`config.mk`:
```
export PLATFORM = asap7
export DESIGN_NAME = mfhwt_demux_ctrl
export DESIGN_NICKNAME = d
export VERILOG_FILES = /design/src/rtl/mfhwt_pkg.sv /design/src/rtl/mfhwt_raster_cnt.sv /design/src/rtl/mfhwt_demux_ctrl.sv
export SDC_FILE = /design/constraint.sdc
export NUM_CORES = 1
export LEC_CHECK = 0
export BUFFER_PORTS_ARGS = -buffer_cell BUFx2_ASAP7_75t_R
export CORE_ASPECT_RATIO = 0.5
export CORE_UTILIZATION = 45
export CORNER = WC
export DETAILED_ROUTE_END_ITERATION = 8
export GPL_TIMING_DRIVEN = 1
export PLACE_DENSITY_LB_ADDON = 0.05
export RECOVER_POWER = 50
export SLEW_MARGIN = 30
export SYNTH_ARGS = -nofsm -noshare
export SYNTH_HDL_FRONTEND = slang
export SYNTH_SLANG_ARGS = --single-unit
```
`constraint.sdc`:
```
# times in ps, capacitances in fF
create_clock -name iclk -period 1010 [get_ports iclk]
set_input_delay 202 -clock iclk [delete_from_list [all_inputs] [get_ports iclk]]
set_output_delay 202 -clock iclk [all_outputs]
set_load 2 [all_outputs]
```
`src/rtl/mfhwt_pkg.sv`:
```
// Shared definitions for the MFHWT demux controller: FSM encoding, lane count
// and the lane-to-write-enable decode.
package mfhwt_pkg;

   localparam int NUM_LANES = 4;
   localparam int LANE_W    = $clog2(NUM_LANES);

   typedef enum logic [1:0] {
      ST_IDLE     = 2'd0,
      ST_RUN      = 2'd1,
      ST_WAIT_ACK = 2'd2,
      ST_DONE     = 2'd3
   } state_e;

   function automatic logic [NUM_LANES-1:0] lane_onehot(input logic [LANE_W-1:0] lane);
      logic [NUM_LANES-1:0] oh;
      oh       = '0;
      oh[lane] = 1'b1;
      return oh;
   endfunction

endpackage

```
`src/rtl/mfhwt_raster_cnt.sv`:
```
// Raster position counters: column within a row, lane (row buffer) within a band,
// and band within a frame, each with a terminal-count flag.
module mfhwt_raster_cnt
   import mfhwt_pkg::*;
#(
   parameter int  IMG_W  = 320,
   parameter int  IMG_H  = 240,
   localparam int COL_W  = $clog2(IMG_W),
   localparam int BAND_W = (IMG_H / 4 > 1) ? $clog2(IMG_H / 4) : 1
) (
   input  logic              clk,
   input  logic              rst_n,
   input  logic              clr_i,
   input  logic              col_en_i,
   input  logic              band_inc_i,
   output logic [COL_W-1:0]  col_o,
   output logic [LANE_W-1:0] lane_o,
   output logic [BAND_W-1:0] band_o,
   output logic              col_last_o,
   output logic              lane_last_o,
   output logic              band_last_o
);

   logic [COL_W-1:0]  col_q,  col_d;
   logic [LANE_W-1:0] lane_q, lane_d;
   logic [BAND_W-1:0] band_q, band_d;

   assign col_last_o  = (col_q  == COL_W'(IMG_W - 1));
   assign lane_last_o = (lane_q == LANE_W'(NUM_LANES - 1));
   assign band_last_o = (band_q == BAND_W'(IMG_H / 4 - 1));

   assign col_o  = col_q;
   assign lane_o = lane_q;
   assign band_o = band_q;

   // NOTE: every always_comb output gets its hold value first, so no path can infer a latch.
   always_comb begin
      col_d  = col_q;
      lane_d = lane_q;
      band_d = band_q;
      if (clr_i) begin
         col_d  = '0;
         lane_d = '0;
         band_d = '0;
      end else begin
         if (col_en_i) begin
            if (col_last_o) begin
               col_d  = '0;
               lane_d = lane_q + 1'b1;  // wraps 3 -> 0 on its own
            end else begin
               col_d = col_q + 1'b1;
            end
         end
         if (band_inc_i) begin
            band_d = band_q + 1'b1;
         end
      end
   end

   // NOTE: sequential state uses non-blocking assignment only, so all registers update together.
   always_ff @(posedge clk or negedge rst_n) begin
      if (!rst_n) begin
         col_q  <= '0;
         lane_q <= '0;
         band_q <= '0;
      end else begin
         col_q  <= col_d;
         lane_q <= lane_d;
         band_q <= band_d;
      end
   end

endmodule

```
`src/rtl/mfhwt_demux_ctrl.sv`:
```
// MFHWT 1-to-4 demux sequencer: steers raster rows into four line buffers,
// raises a band-ready flag every four rows and stalls the source until acked.
module mfhwt_demux_ctrl
   import mfhwt_pkg::*;
#(
   parameter int  IMG_W  = 320,
   parameter int  IMG_H  = 240,
   parameter int  DATA_W = 16,
   localparam int ADDR_W = $clog2(IMG_W),
   localparam int BAND_W = (IMG_H / 4 > 1) ? $clog2(IMG_H / 4) : 1
) (
   input  logic                 iclk,
   input  logic                 irst_n,
   input  logic                 istart,
   input  logic                 ivalid,
   input  logic [DATA_W-1:0]    idata,
   output logic                 oready,
   output logic [DATA_W-1:0]    odata,
   output logic [LANE_W-1:0]    osel,
   output logic [NUM_LANES-1:0] owe,
   output logic [ADDR_W-1:0]    oaddr,
   output logic                 orow_done,
   output logic                 oband_valid,
   output logic [BAND_W-1:0]    oband_idx,
   input  logic                 iband_ack,
   output logic                 oframe_done
);

   state_e state_q, state_d;

   logic [ADDR_W-1:0] col;
   logic [LANE_W-1:0] lane;
   logic [BAND_W-1:0] band;
   logic              col_last, lane_last, band_last;
   logic              cnt_clr, band_inc, accept;

   logic [DATA_W-1:0]    odata_q;
   logic [LANE_W-1:0]    osel_q;
   logic [NUM_LANES-1:0] owe_q;
   logic [ADDR_W-1:0]    oaddr_q;
   logic                 orow_done_q;
   logic                 band_valid_q, band_valid_d;
   logic [BAND_W-1:0]    band_idx_q, band_idx_d;

   // Ready and frame-done decode straight from the state register: no path from ivalid.
   assign oready      = (state_q == ST_RUN);
   assign oframe_done = (state_q == ST_DONE);
   assign accept      = ivalid & oready;

   mfhwt_raster_cnt #(
      .IMG_W (IMG_W),
      .IMG_H (IMG_H)
   ) u_cnt (
      .clk         (iclk),
      .rst_n       (irst_n),
      .clr_i       (cnt_clr),
      .col_en_i    (accept),
      .band_inc_i  (band_inc),
      .col_o       (col),
      .lane_o      (lane),
      .band_o      (band),
      .col_last_o  (col_last),
      .lane_last_o (lane_last),
      .band_last_o (band_last)
   );

   always_comb begin
      state_d      = state_q;
      band_valid_d = band_valid_q;
      band_idx_d   = band_idx_q;
      cnt_clr      = 1'b0;
      band_inc     = 1'b0;
      case (state_q)
         ST_IDLE: begin
            if (istart) begin
               cnt_clr = 1'b1;
               state_d = ST_RUN;
            end
         end
         ST_RUN: begin
            if (accept && col_last && lane_last) begin
               band_valid_d = 1'b1;
               band_idx_d   = band;
               state_d      = ST_WAIT_ACK;
            end
         end
         ST_WAIT_ACK: begin
            if (iband_ack) begin
               band_valid_d = 1'b0;
               if (band_last) begin
                  state_d = ST_DONE;
               end else begin
                  band_inc = 1'b1;
                  state_d  = ST_RUN;
               end
            end
         end
         ST_DONE: begin
            cnt_clr = 1'b1;
            state_d = ST_IDLE;
         end
         default: state_d = ST_IDLE;
      endcase
   end

   always_ff @(posedge iclk or negedge irst_n) begin
      if (!irst_n) begin
         state_q      <= ST_IDLE;
         band_valid_q <= 1'b0;
         band_idx_q   <= '0;
      end else begin
         state_q      <= state_d;
         band_valid_q <= band_valid_d;
         band_idx_q   <= band_idx_d;
      end
   end

   // Write-port registers: owe and orow_done pulse only on accepted pixels,
   // the remaining fields hold their last value between writes.
   always_ff @(posedge iclk or negedge irst_n) begin
      if (!irst_n) begin
         odata_q     <= '0;
         osel_q      <= '0;
         owe_q       <= '0;
         oaddr_q     <= '0;
         orow_done_q <= 1'b0;
      end else begin
         owe_q       <= accept ? lane_onehot(lane) : '0;
         orow_done_q <= accept & col_last;
         if (accept) begin
            odata_q <= idata;
            osel_q  <= lane;
            oaddr_q <= col;
         end
      end
   end

   assign odata       = odata_q;
   assign osel        = osel_q;
   assign owe         = owe_q;
   assign oaddr       = oaddr_q;
   assign orow_done   = orow_done_q;
   assign oband_valid = band_valid_q;
   assign oband_idx   = band_idx_q;

endmodule

```
Word-level counts from Yosys, hierarchy flattened
Cells that the tools add are included.
{"block": "classes", "add_sub_neg": 3, "n_lt_le_gt_ge": 2, "eq_ne": 9, "muxes": 24, "bitwise_logic": 2, "n_reduce_logical": 12}
{"operator": "two-way mux 9 bit", "n": 3}
{"operator": "two-way mux 2 bit", "n": 7}
{"operator": "two-way mux 6 bit", "n": 2}
{"operator": "adder 9 x 1 -> 9 bit, second input constant", "n": 1}
{"operator": "equality test 9 bit, second input constant", "n": 1}
{"operator": "case mux 2 bit (4 select lines)", "n": 1}
{"operator": "nonzero test 2 bit", "n": 4}
{"operator": "two-way mux 1 bit", "n": 7}
{"operator": "adder 6 x 1 -> 6 bit, second input constant", "n": 1}
{"operator": "equality test 2 bit, second input constant", "n": 3}
{"operator": "equality test 6 bit, second input constant", "n": 1}
{"operator": "AND reduction 3 bit", "n": 2}
{"operator": "two-way mux 4 bit", "n": 1}
{"operator": "inequality test 2 bit, second input constant", "n": 2}
{"operator": "case mux 1 bit (2 select lines)", "n": 2}
{"operator": "AND reduction 2 bit", "n": 2}
{"operator": "logical AND 1 bit", "n": 3}
{"operator": "< comparator 2 x 3 -> 1 bit, second input constant", "n": 1}
{"operator": "adder 2 x 1 -> 2 bit, second input constant", "n": 1}
{"operator": "bitwise AND 1 bit", "n": 2}
{"operator": "demux 1 bit (select 2 bit)", "n": 1}
{"operator": "equality test 2 x 1 -> 1 bit, second input constant", "n": 1}
{"operator": "greater-or-equal comparator 2 x 1 -> 1 bit, second input constant", "n": 1}
{"operator": "logical NOT 2 bit", "n": 1}
{"operator": "inequality test 2 x 1 -> 1 bit, second input constant", "n": 1}
{"block": "word_totals", "reg_bits": 58, "inputBits": 21, "elab_cells": 63}

Depth between registers and ports, before layout
Gate-level depths: netlist (run 1).
{"block": "logic_depth", "ltp_word": 6, "ltp_mapped": 6}

Cells and area by module
Synthesis (run 1) repeated with hierarchy kept, for this count alone.
{"block": "unflattened", "hier_cells": 284, "area_unflattened_um2": 40.955}
{"mod": "mfhwt_demux_ctrl", "n_inst": 1, "cells_each": 184, "area_each_um2": 27.338}
{"mod": "mfhwt_raster_cnt", "n_inst": 1, "cells_each": 100, "area_each_um2": 13.618}

Worst setup path before layout (run 1)
No wires, ideal clock.
{"block": "synth_timing", "path_type": "input port to flip-flop", "startpoint": "input ivalid", "endpoint": "register band_idx_q[2], in the netlist oband_idx[2]", "arrival_time_ps": 416.1, "required_ps": 975.6, "setup_slack_ps": 559.5, "stages": 5, "n_path_buf": 1, "cell_sequence": "INVx1 > OR5x1 > BUFx2 > NOR2x2 > OA21x2"}
{"block": "synth_via", "elab_chain_len": 4}
{"element": "start: declaration", "line_no": "mfhwt_demux_ctrl.sv:15", "source": "input logic ivalid,"}
{"element": "bitwise AND 1 bit", "line_no": "mfhwt_demux_ctrl.sv:48", "source": "assign accept = ivalid & oready;"}
{"element": "logical AND 1 bit (2 in a row)", "line_no": "mfhwt_demux_ctrl.sv:81", "source": "if (accept && col_last && lane_last) begin"}
{"element": "AND reduction 2 bit (no source line)"}
{"element": "end signal: assignment", "line_no": "mfhwt_demux_ctrl.sv:114", "source": "band_idx_q <= band_idx_d;"}
{"element": "end: declaration", "line_no": "mfhwt_demux_ctrl.sv:43", "source": "logic [BAND_W-1:0] band_idx_q, band_idx_d;"}
Every way passes these cells.
A chain may end at the register's enable or synchronous reset.

Worst setup path after layout (run 1)
{"block": "layout_timing", "startpoint": "register state_q[0]", "endpoint": "register odata_q[4], in the netlist odata[4]"}
{"block": "layout_via", "elab_chain_len": 2}
{"element": "start: declaration", "line_no": "mfhwt_demux_ctrl.sv:29", "source": "state_e state_q, state_d;"}
{"element": "start signal: assignment", "line_no": "mfhwt_demux_ctrl.sv:112", "source": "state_q <= state_d;"}
{"element": "equality test 2 x 1 -> 1 bit", "line_no": "mfhwt_demux_ctrl.sv:46", "source": "assign oready = (state_q == ST_RUN);"}
{"element": "bitwise AND 1 bit", "line_no": "mfhwt_demux_ctrl.sv:48"}
{"element": "end signal: assignment", "line_no": "mfhwt_demux_ctrl.sv:131", "source": "odata_q <= idata;"}
{"element": "end: declaration", "line_no": "mfhwt_demux_ctrl.sv:37", "source": "logic [DATA_W-1:0] odata_q;"}
Every way passes these cells.

==> flow_summary.toml, run 1 <==
[final_layout]
area_growth_pct = 24.0
fin_util = 0.579
drive_above_1_share = 0.361
diodes = 0
fin_nets = 419
final_area_um2 = 50.0

[global_routing]
groute.usage.overall = 0.0725
grt_pass1_vias = 2598
grt-ovfl-total = 0
grt_max_degree = 33
grt_pass1_wl_mm = 1.24

[worst_hold_path]
hp-class = "flop to flop"

[die]
pin_count = 62
rows = 24
die_area_um2 = 134
die_y_um = 8.70
initial_utilization = 0.467
die_x_um = 15.4
core_um2 = 86.4

[power_and_ir_drop]
p_int_mw = 0.0998
leakage_nw = 471
combinationalPowerShare = 0.271
peakVddDrop_v = 0.000643
clockPowerShare = 0.293
p_seq_frac = 0.437
p_sw_frac = 0.309
power_density_mw_per_mm2 = 2900
switchingPower_mw = 0.0449

[routing]
wirelength_um = 760
wl_per_cell_um = 1.69
vias_per_cell = 6.32
drc_errors = 0
m2_length_um = 320
m3WireLength_um = 327
route.m4.wl_um = 82
vias = 2842
drt-initial-drc-count = 80
dr.pass1.iters = 3
drtAntennaViolNets = 0

[clock_tree]
cts_setup_buffers = 0
cts_resized = 0
clock_latency_ps = 88
clockBufferDepth = 2
htreeDepth = 3
cts_buffers = 9
cts_hold_buf = 0
cts_tree = "done"
clkSinkCount = 58
clkTransAtPathRegs_ps = 29
cts_root_buf = "BUFx4"

[sta]
min_period_over_period = 0.591
fin_setup_tns_ps = 0
fmax_mhz = 1670
tightest_slew_ps = 186
hold_violations = 0
skew_ps = 5.28
slew_violations = 0
finalSetupViolations = 0
relSlewSlack = 0.419
min_period_ps = 597
rsz0062_at_grt = "false"

[synth]
syn_area_per_cell_um2 = 0.147
ys_ff_latch = 58
synthFlopType = "DFFASRHQNx1"
yosysSeqAreaShare = 0.545
synth_top_area_frac = 0.545
yosysUniqueCellTypes = 27
synthCells = 274
synth_most_common_cell = "DFFASRHQNx1"
synthTopCellsByCount = "58 x DFFASRHQNx1, 50 x INVx1, 22 x AND2x2, 20 x AO21x1, 20 x OA21x2"
yosys-top-cells-area = "DFFASRHQNx1 54%, INVx1 5.4%, OA21x2 5.1%, AND2x2 4.8%, AO21x1 4.3%"
yosys_warnings = 1
syn_area_um2 = 40.3
synthArstFlopShare = 1.00
yosysTopAreaCell = "DFFASRHQNx1"

[run]
drv_cap = 0

[placement]
io_buffers = 61
hpwlAfterDp_um = 563
gp_congestion = 0.531
place_area_um2 = 48.0

[worst_setup_path]
startpoint_type = "flop"
path_class = "flop to flop"
endpoint_kind = "flop"
crit_fanout = 25
crit_required_ps = 1070
crit_arrival_ps = 657

[outcome]
status = "finished, final reports clean"
-- final timing paths --
kind | startpoint | end | slack, ps | cells past startpoint
hold reg to reg | u_cnt.band_o[0]$_DFFE_PN0P_ | oband_idx[0]$_DFFE_PN0P_ | 98 | 1
hold / removal | u_cnt.band_o[0]$_DFFE_PN0P_ | oband_idx[0]$_DFFE_PN0P_ | 98 | 1
max in group asynchronous | irst_n | odata[2]$_DFFE_PN0P_ | 654 | 3
setup / recovery | state_q[0]$_DFFE_PN0P_ | odata[4]$_DFFE_PN0P_ | 413 | 7
min in group asynchronous | irst_n | oband_valid$_DFFE_PN0P_ | 144 | 1
setup reg to reg | state_q[0]$_DFFE_PN0P_ | odata[4]$_DFFE_PN0P_ | 413 | 7
-- worst max-delay path, cell delays in order, from the launching register on --
cell	delay, ps
DFFASRHQNx1	141
INVx1	67
AND3x1	78
BUFx2	61
BUFx2	49
BUFx2	88
AND2x2	55
AO21x1	24
-- sequential cells by signal, indices dropped and copies added (netlist names), 2 cells and up --
signal,cells
u_cnt.band_o,6
oaddr,9
u_cnt.col_o,9
u_cnt.lane_o,2
owe,4
odata,16
osel,2
oband_idx,6
state_q,2
-- layout make-up --
cell class	instances	area (um2)
timing repair buffer	68	4.96
sequential	58	22.0
tap	48	1.40
clock inverter	1	0.0729
inverter	51	2.23
fill	502	36.4
clock buffer	14	1.72
multi-input combinational	152	15.1
tie	58	2.54
-- placed cells by master, fill, tap and decap left out, drive strengths merged, types with 8 or more instances in the layout --
cell type | Yosys | final
AND2 | 22 | 22
AO21 | 22 | 22
AND3 | 11 | 11
OR2 | 8 | 8
NAND2 | 16 | 16
OA21 | 20 | 20
BUF | 12 | 82
AOI21 | 10 | 10
INV | 51 | 52
TIEHI | 1 | 58
DFFASRHQN | 58 | 58
-- cells by family (layout without fill, tap and decap cells) --
family	count (synthesis)	count (layout)	synth area share
flip-flops	58	58	0.545
other	1	58	0.00108
AND/OR/NAND/NOR	86	86	0.201
buffers and inverters	63	134	0.0788
XOR/XNOR	3	3	0.0119
AO/OA/AOI/OAI	63	63	0.163
-- power by group through the flow --
stage	registers (mW)	logic, mW	clock network (mW)
global route	0.0640	0.0416	0.0448
finish	0.0634	0.0393	0.0425
CTS	0.0634	0.0394	0.0431
floorplan	0.0632	0.0303	0
detailed placement	0.0645	0.0392	0
global placement	0.0643	0.0388	0
-- metrics by stage --
step	power (mW)	setup WS [ps]	instances	hold slack (ps)
6_report	0.145	413	450	97.7
5_1_grt	0.150	386	450	100
4_1_cts	0.146	449	446	98.5
3_5_place_dp	0.104	416	431	98.3
3_3_place_gp	0.103	421	431	97.8
2_1_floorplan	0.0936	560	331	89.9
-- per-layer routing --
metal,vias up,global-route usage,share of wire
M1,1076,-,-
M2,1542,0.174,0.42
M3,186,0.125,0.43
M4,38,0.0356,0.11
M5,0,0.0241,0.038
M6,0,0,0
M7,-,0,0
(Power assumes the default switching activity.)
==> run 2: changes to the inputs <==
==> constraint.sdc (replaced) <==
# times in ps, capacitances in fF
create_clock -name iclk -period 485 [get_ports iclk]
set_input_delay 97 -clock iclk [delete_from_list [all_inputs] [get_ports iclk]]
set_output_delay 97 -clock iclk [all_outputs]
set_load 2 [all_outputs]
==> flow_summary.toml, run 2 (synthesized netlist as in run 1, its figures left out) <==
[worst_setup_path]
crit_arrival_ps = 348
crit_required_ps = 388
cpLargestDelayFamily = "flip-flops"
r2r_start = "u_cnt.col_o[1]$_DFFE_PN0P_"
endpoint_kind = "output pin"
path_class = "flop to output pin"
crit_chain = "INVx2 > AND2x2 > BUFx2"
cp-startpoint = "state_q[0]$_DFFE_PN0P_"
crit_slowest_cell = "DFFASRHQNx1"
crit_fanout = 10
critical-path-max-stage-delay_ps = 143
startpoint_type = "flop"
critPathBufInv = 2

[clock_tree]
cts_tree = "done"
clock_latency_ps = 89
cts_resized = 0
cts_hold_buf = 0
clkTransAtPathRegs_ps = 31
clkSinkCount = 58
cts_buffers = 9
cts_setup_buffers = 0
htreeDepth = 3
clockBufferDepth = 2
cts_root_buf = "BUFx4"

[sta]
min_period_ps = 445
rsz0062_at_grt = "false"
fmax_mhz = 2250
relSlewSlack = 0.256
tightest_slew_ps = 238
skew_ps = 5.64
hold_violations = 0
setup_ws_ps = 39.7
slew_violations = 0
min_period_over_period = 0.918
finalSetupViolations = 0
fin_setup_tns_ps = 0

[global_routing]
grt_max_degree = 44
groute.usage.overall = 0.0744
grt-ovfl-total = 0
grt_pass1_wl_mm = 1.27
grt_pass1_vias = 2616

[placement]
place_area_um2 = 48.4
hpwlAfterDp_um = 567
dp.cells = 435
post-place-ws_ps = 69.2
io_buffers = 61
gp_congestion = 0.523

[final_layout]
fillers = 487
diodes = 0
layout_commonest_cell = "BUFx2"
area_growth_pct = 24.2
drive_above_1_share = 0.365
fin_util = 0.580
fin_nets = 419
layout_common_cells = "68 x BUFx2, 58 x DFFASRHQNx1, 58 x TIEHIx1, 50 x INVx1, 22 x AND2x2"
multiInputGateArea_um2 = 15.1
seqCellArea_um2 = 22.0
final_area_um2 = 50.1
largest_reg_flops = 16
finalNonFillerCells = 451

[die]
pin_count = 62
rows = 24
die_x_um = 15.4
die_y_um = 8.70
initial_utilization = 0.467
die_area_um2 = 134
core_um2 = 86.4

[power_and_ir_drop]
leakage_nw = 473
combinationalPowerShare = 0.279
p_int_mw = 0.205
p_sw_frac = 0.320
clockPowerShare = 0.290
p_seq_frac = 0.431
power_density_mw_per_mm2 = 6030
peakVddDrop_v = 0.00153
switchingPower_mw = 0.0968

[routing]
top_layer = "M5"
drt-initial-drc-count = 78
drc_errors = 0
m3WireLength_um = 334
drtAntennaViolNets = 0
dr.pass1.iters = 4
wl_per_cell_um = 1.69
route.m4.wl_um = 78
vias = 2804
vias_per_cell = 6.22
wirelength_um = 763
m2_length_um = 322

[run]
drv_cap = 0

[outcome]
status = "finished, final reports clean"

[worst_hold_path]
hp-class = "primary input to flop"
holdCritStartpoint = "istart"
[run 2: worst min-delay path, delay by kind of cell]
family	cells	cell delay, ps
compound gates	2	32
buf+inv	1	26
[run 2: final timing paths]
kind | end | slack, ps | depth (start not counted)
setup reg to reg | oband_idx[2]$_DFFE_PN0P_ | 64 | 4
setup / recovery | oready | 40 | 3
hold / removal | state_q[0]$_DFFE_PN0P_ | 42 | 3
min in group asynchronous | u_cnt.band_o[5]$_DFFE_PN0P_ | 52 | 1
hold reg to reg | oband_idx[0]$_DFFE_PN0P_ | 97 | 1
max in group asynchronous | odata[14]$_DFFE_PN0P_ | 245 | 2
[run 2: final cells by class]
class | instances | area share
Clock buffer | 13 | 0.0308
Clock inverter | 3 | 0.00494
Inverter | 51 | 0.0448
Multi-Input combinational cell | 152 | 0.302
Sequential cell | 58 | 0.439
Tap cell | 48 | 0.0279
Tie cell | 58 | 0.0506
Timing Repair Buffer | 68 | 0.100
[run 2: layer usage]
metal	GRT usage	vias to the layer above
M1	-	1077
M2	0.179	1539
M3	0.126	154
M4	0.0382	34
M5	0.0245	0
M6	0	0
M7	0	-
[run 2: through the flow]
| step | hold slack [ps] | total power [mW] |
|---|---|---|
| floorplan | 68.8 | 0.194 |
| global placement | 99.1 | 0.216 |
| detailed placement | 100 | 0.217 |
| CTS | 28.3 | 0.304 |
| global route | 39.7 | 0.313 |
| finish | 42.4 | 0.302 |
[run 2: power by group through the flow]
stage	clock, mW	combinational [mW]	sequential (mW)
CTS	0.0891	0.0850	0.130
global placement	0	0.0839	0.132
finish	0.0878	0.0844	0.130
floorplan	0	0.0629	0.132
global route	0.0924	0.0890	0.132
detailed placement	0	0.0846	0.133
==> run 3: changes to the inputs <==
--- a/config.mk
+++ b/config.mk
@@ -7,7 +7,7 @@
 export LEC_CHECK = 0
 export BUFFER_PORTS_ARGS = -buffer_cell BUFx2_ASAP7_75t_R
 export CORE_ASPECT_RATIO = 0.5
-export CORE_UTILIZATION = 45
+export CORE_UTILIZATION = 50
 export CORNER = WC
 export DETAILED_ROUTE_END_ITERATION = 8
 export GPL_TIMING_DRIVEN = 1
==> flow_summary.toml, run 3 (synthesized netlist as in run 1, its figures left out) <==
[outcome]
status = "finished with violations"
violations = "slew limit"

[worst_hold_path]
whs_path_depth = 3
min_to = "state_q[0]$_DFFE_PN0P_"
hp-class = "primary input to flop"
holdCritStartpoint = "istart"

[clock_tree]
clockBufferDepth = 2
cts_root_buf = "BUFx4"
cts_hold_buf = 0
cts_resized = 0
clkSinkCount = 58
clkTransAtPathRegs_ps = 30
cts_buffers = 9
clock_latency_ps = 90
cts_setup_buffers = 0
cts_tree = "done"
htreeDepth = 3

[worst_setup_path]
r2r_start = "state_q[0]$_DFFE_PN0P_"
crit_chain = "INVx2 > AND2x2 > BUFx2"
crit_arrival_ps = 347
endpoint_kind = "output pin"
crit_fanout = 10
rr_worst_depth = 5
startpoint_type = "flop"
critPathBufInv = 2
r2r-end = "u_cnt.col_o[8]$_DFFE_PN0P_"
cpLargestDelayFamily = "flip-flops"
critical-path-max-stage-delay_ps = 143
crit_required_ps = 388
cp-startpoint = "state_q[0]$_DFFE_PN0P_"
rrSetupSlack_ps = 57
path_class = "flop to output pin"
crit_slowest_cell = "DFFASRHQNx1"

[placement]
hpwlAfterDp_um = 546
place_area_um2 = 48.5
gp_congestion = 0.563
io_buffers = 61

[power_and_ir_drop]
leakage_nw = 480
clockPowerShare = 0.304
power_density_mw_per_mm2 = 6220
p_int_mw = 0.215
switchingPower_mw = 0.0983
combinationalPowerShare = 0.290
peakVddDrop_v = 0.00248
p_sw_frac = 0.314
p_seq_frac = 0.405

[routing]
m2_length_um = 290
vias = 2845
drt-initial-drc-count = 60
route.m4.wl_um = 86
wl_per_cell_um = 1.65
vias_per_cell = 6.29
drtAntennaViolNets = 0
dr.pass1.iters = 3
drc_errors = 0
wirelength_um = 748
m3WireLength_um = 345

[final_layout]
final_area_um2 = 50.4
area_growth_pct = 25.0
fin_nets = 422
drive_above_1_share = 0.369
seqCellArea_um2 = 22.0
fillers = 444
largest_reg_flops = 16
layout_common_cells = "71 x BUFx2, 58 x DFFASRHQNx1, 58 x TIEHIx1, 50 x INVx1, 22 x AND2x2"
layout_commonest_cell = "BUFx2"
multiInputGateArea_um2 = 15.1
diodes = 0

[global_routing]
grt-ovfl-total = 0
m2_usage = 0.182
grt_max_degree = 58
gr-usage-m3 = 0.147
groute.usage.overall = 0.0803
grt_pass1_vias = 2594
busiest_layer = "M2"
use_m4 = 0.0433
grt_pass1_wl_mm = 1.23

[die]
core_um2 = 78.5
rows = 23
die_x_um = 14.7
die_area_um2 = 123
die_y_um = 8.35
pin_count = 62
initial_utilization = 0.514

[sta]
finalSetupViolations = 0
min_period_over_period = 0.916
min_period_ps = 444
rsz0062_at_grt = "false"
fmax_mhz = 2250
relSlewSlack = -0.181
hold_violations = 0
slew_violations = 58
skew_ps = 6.30
fin_setup_tns_ps = 0
tightest_slew_ps = 378

[run]
drv_cap = 0
-- run 3: cell types whose count changed in the layout (fill, tap and decap cells not counted), sizes merged --
cell  previous run  this run
BUF             81        85
INV             54        53
-- run 3: through the flow --
step	setup slack (ps)	cells	power, mW	hold WS [ps]	utilization
after detailed placement	69.2	436	0.220	96.5	0.618
after floorplan	83.3	331	0.194	68.8	-
after global routing	24.3	452	0.324	40.5	0.643
final	40.7	452	0.314	42.8	0.643
after global placement	75.8	436	0.219	97.1	0.618
after CTS	38.0	452	0.315	40.4	0.643
-- run 3: metal layers --
metal,vias up,share of wire
M3,154,0.46
M2,1571,0.39
M1,1083,-
M4,37,0.11
M5,0,0.033
M7,-,0
M6,0,0
-- run 3: tightest hold or removal path, delay by kind of cell --
family / cells / cell delay, ps
AOI/OAI and AO/OA: 2 / 32
buffers and inverters: 1 / 26
-- run 3: area by class of cell --
| cell class | instances | area share |
|---|---|---|
| Clock inverter | 2 | 0.00347 |
| Multi-Input combinational cell | 152 | 0.300 |
| Inverter | 51 | 0.0445 |
| Timing Repair Buffer | 71 | 0.104 |
| Sequential cell | 58 | 0.436 |
| Tap cell | 46 | 0.0266 |
| Tie cell | 58 | 0.0503 |
| Clock buffer | 14 | 0.0353 |
-- run 3: how the worst max path moves through the flow --
stage	end	slack (ps)	depth (start not counted)
6_report	oready	41	3
5_1_grt	oready	24	3
4_1_cts	oready	38	3
3_5_place_dp	u_cnt.col_o[8]$_DFFE_PN0P_	69	5
3_3_place_gp	u_cnt.col_o[6]$_DFFE_PN0P_	76	5
2_1_floorplan	oband_idx[2]$_DFFE_PN0P_	83	4
-- run 3: power groups by stage --
stage | logic [mW] | clock network (mW) | registers (mW)
2_1_floorplan | 0.0629 | 0 | 0.132
3_3_place_gp | 0.0895 | 0 | 0.129
3_5_place_dp | 0.0907 | 0 | 0.129
4_1_cts | 0.0911 | 0.0966 | 0.127
5_1_grt | 0.0959 | 0.100 | 0.128
6_report | 0.0910 | 0.0955 | 0.127
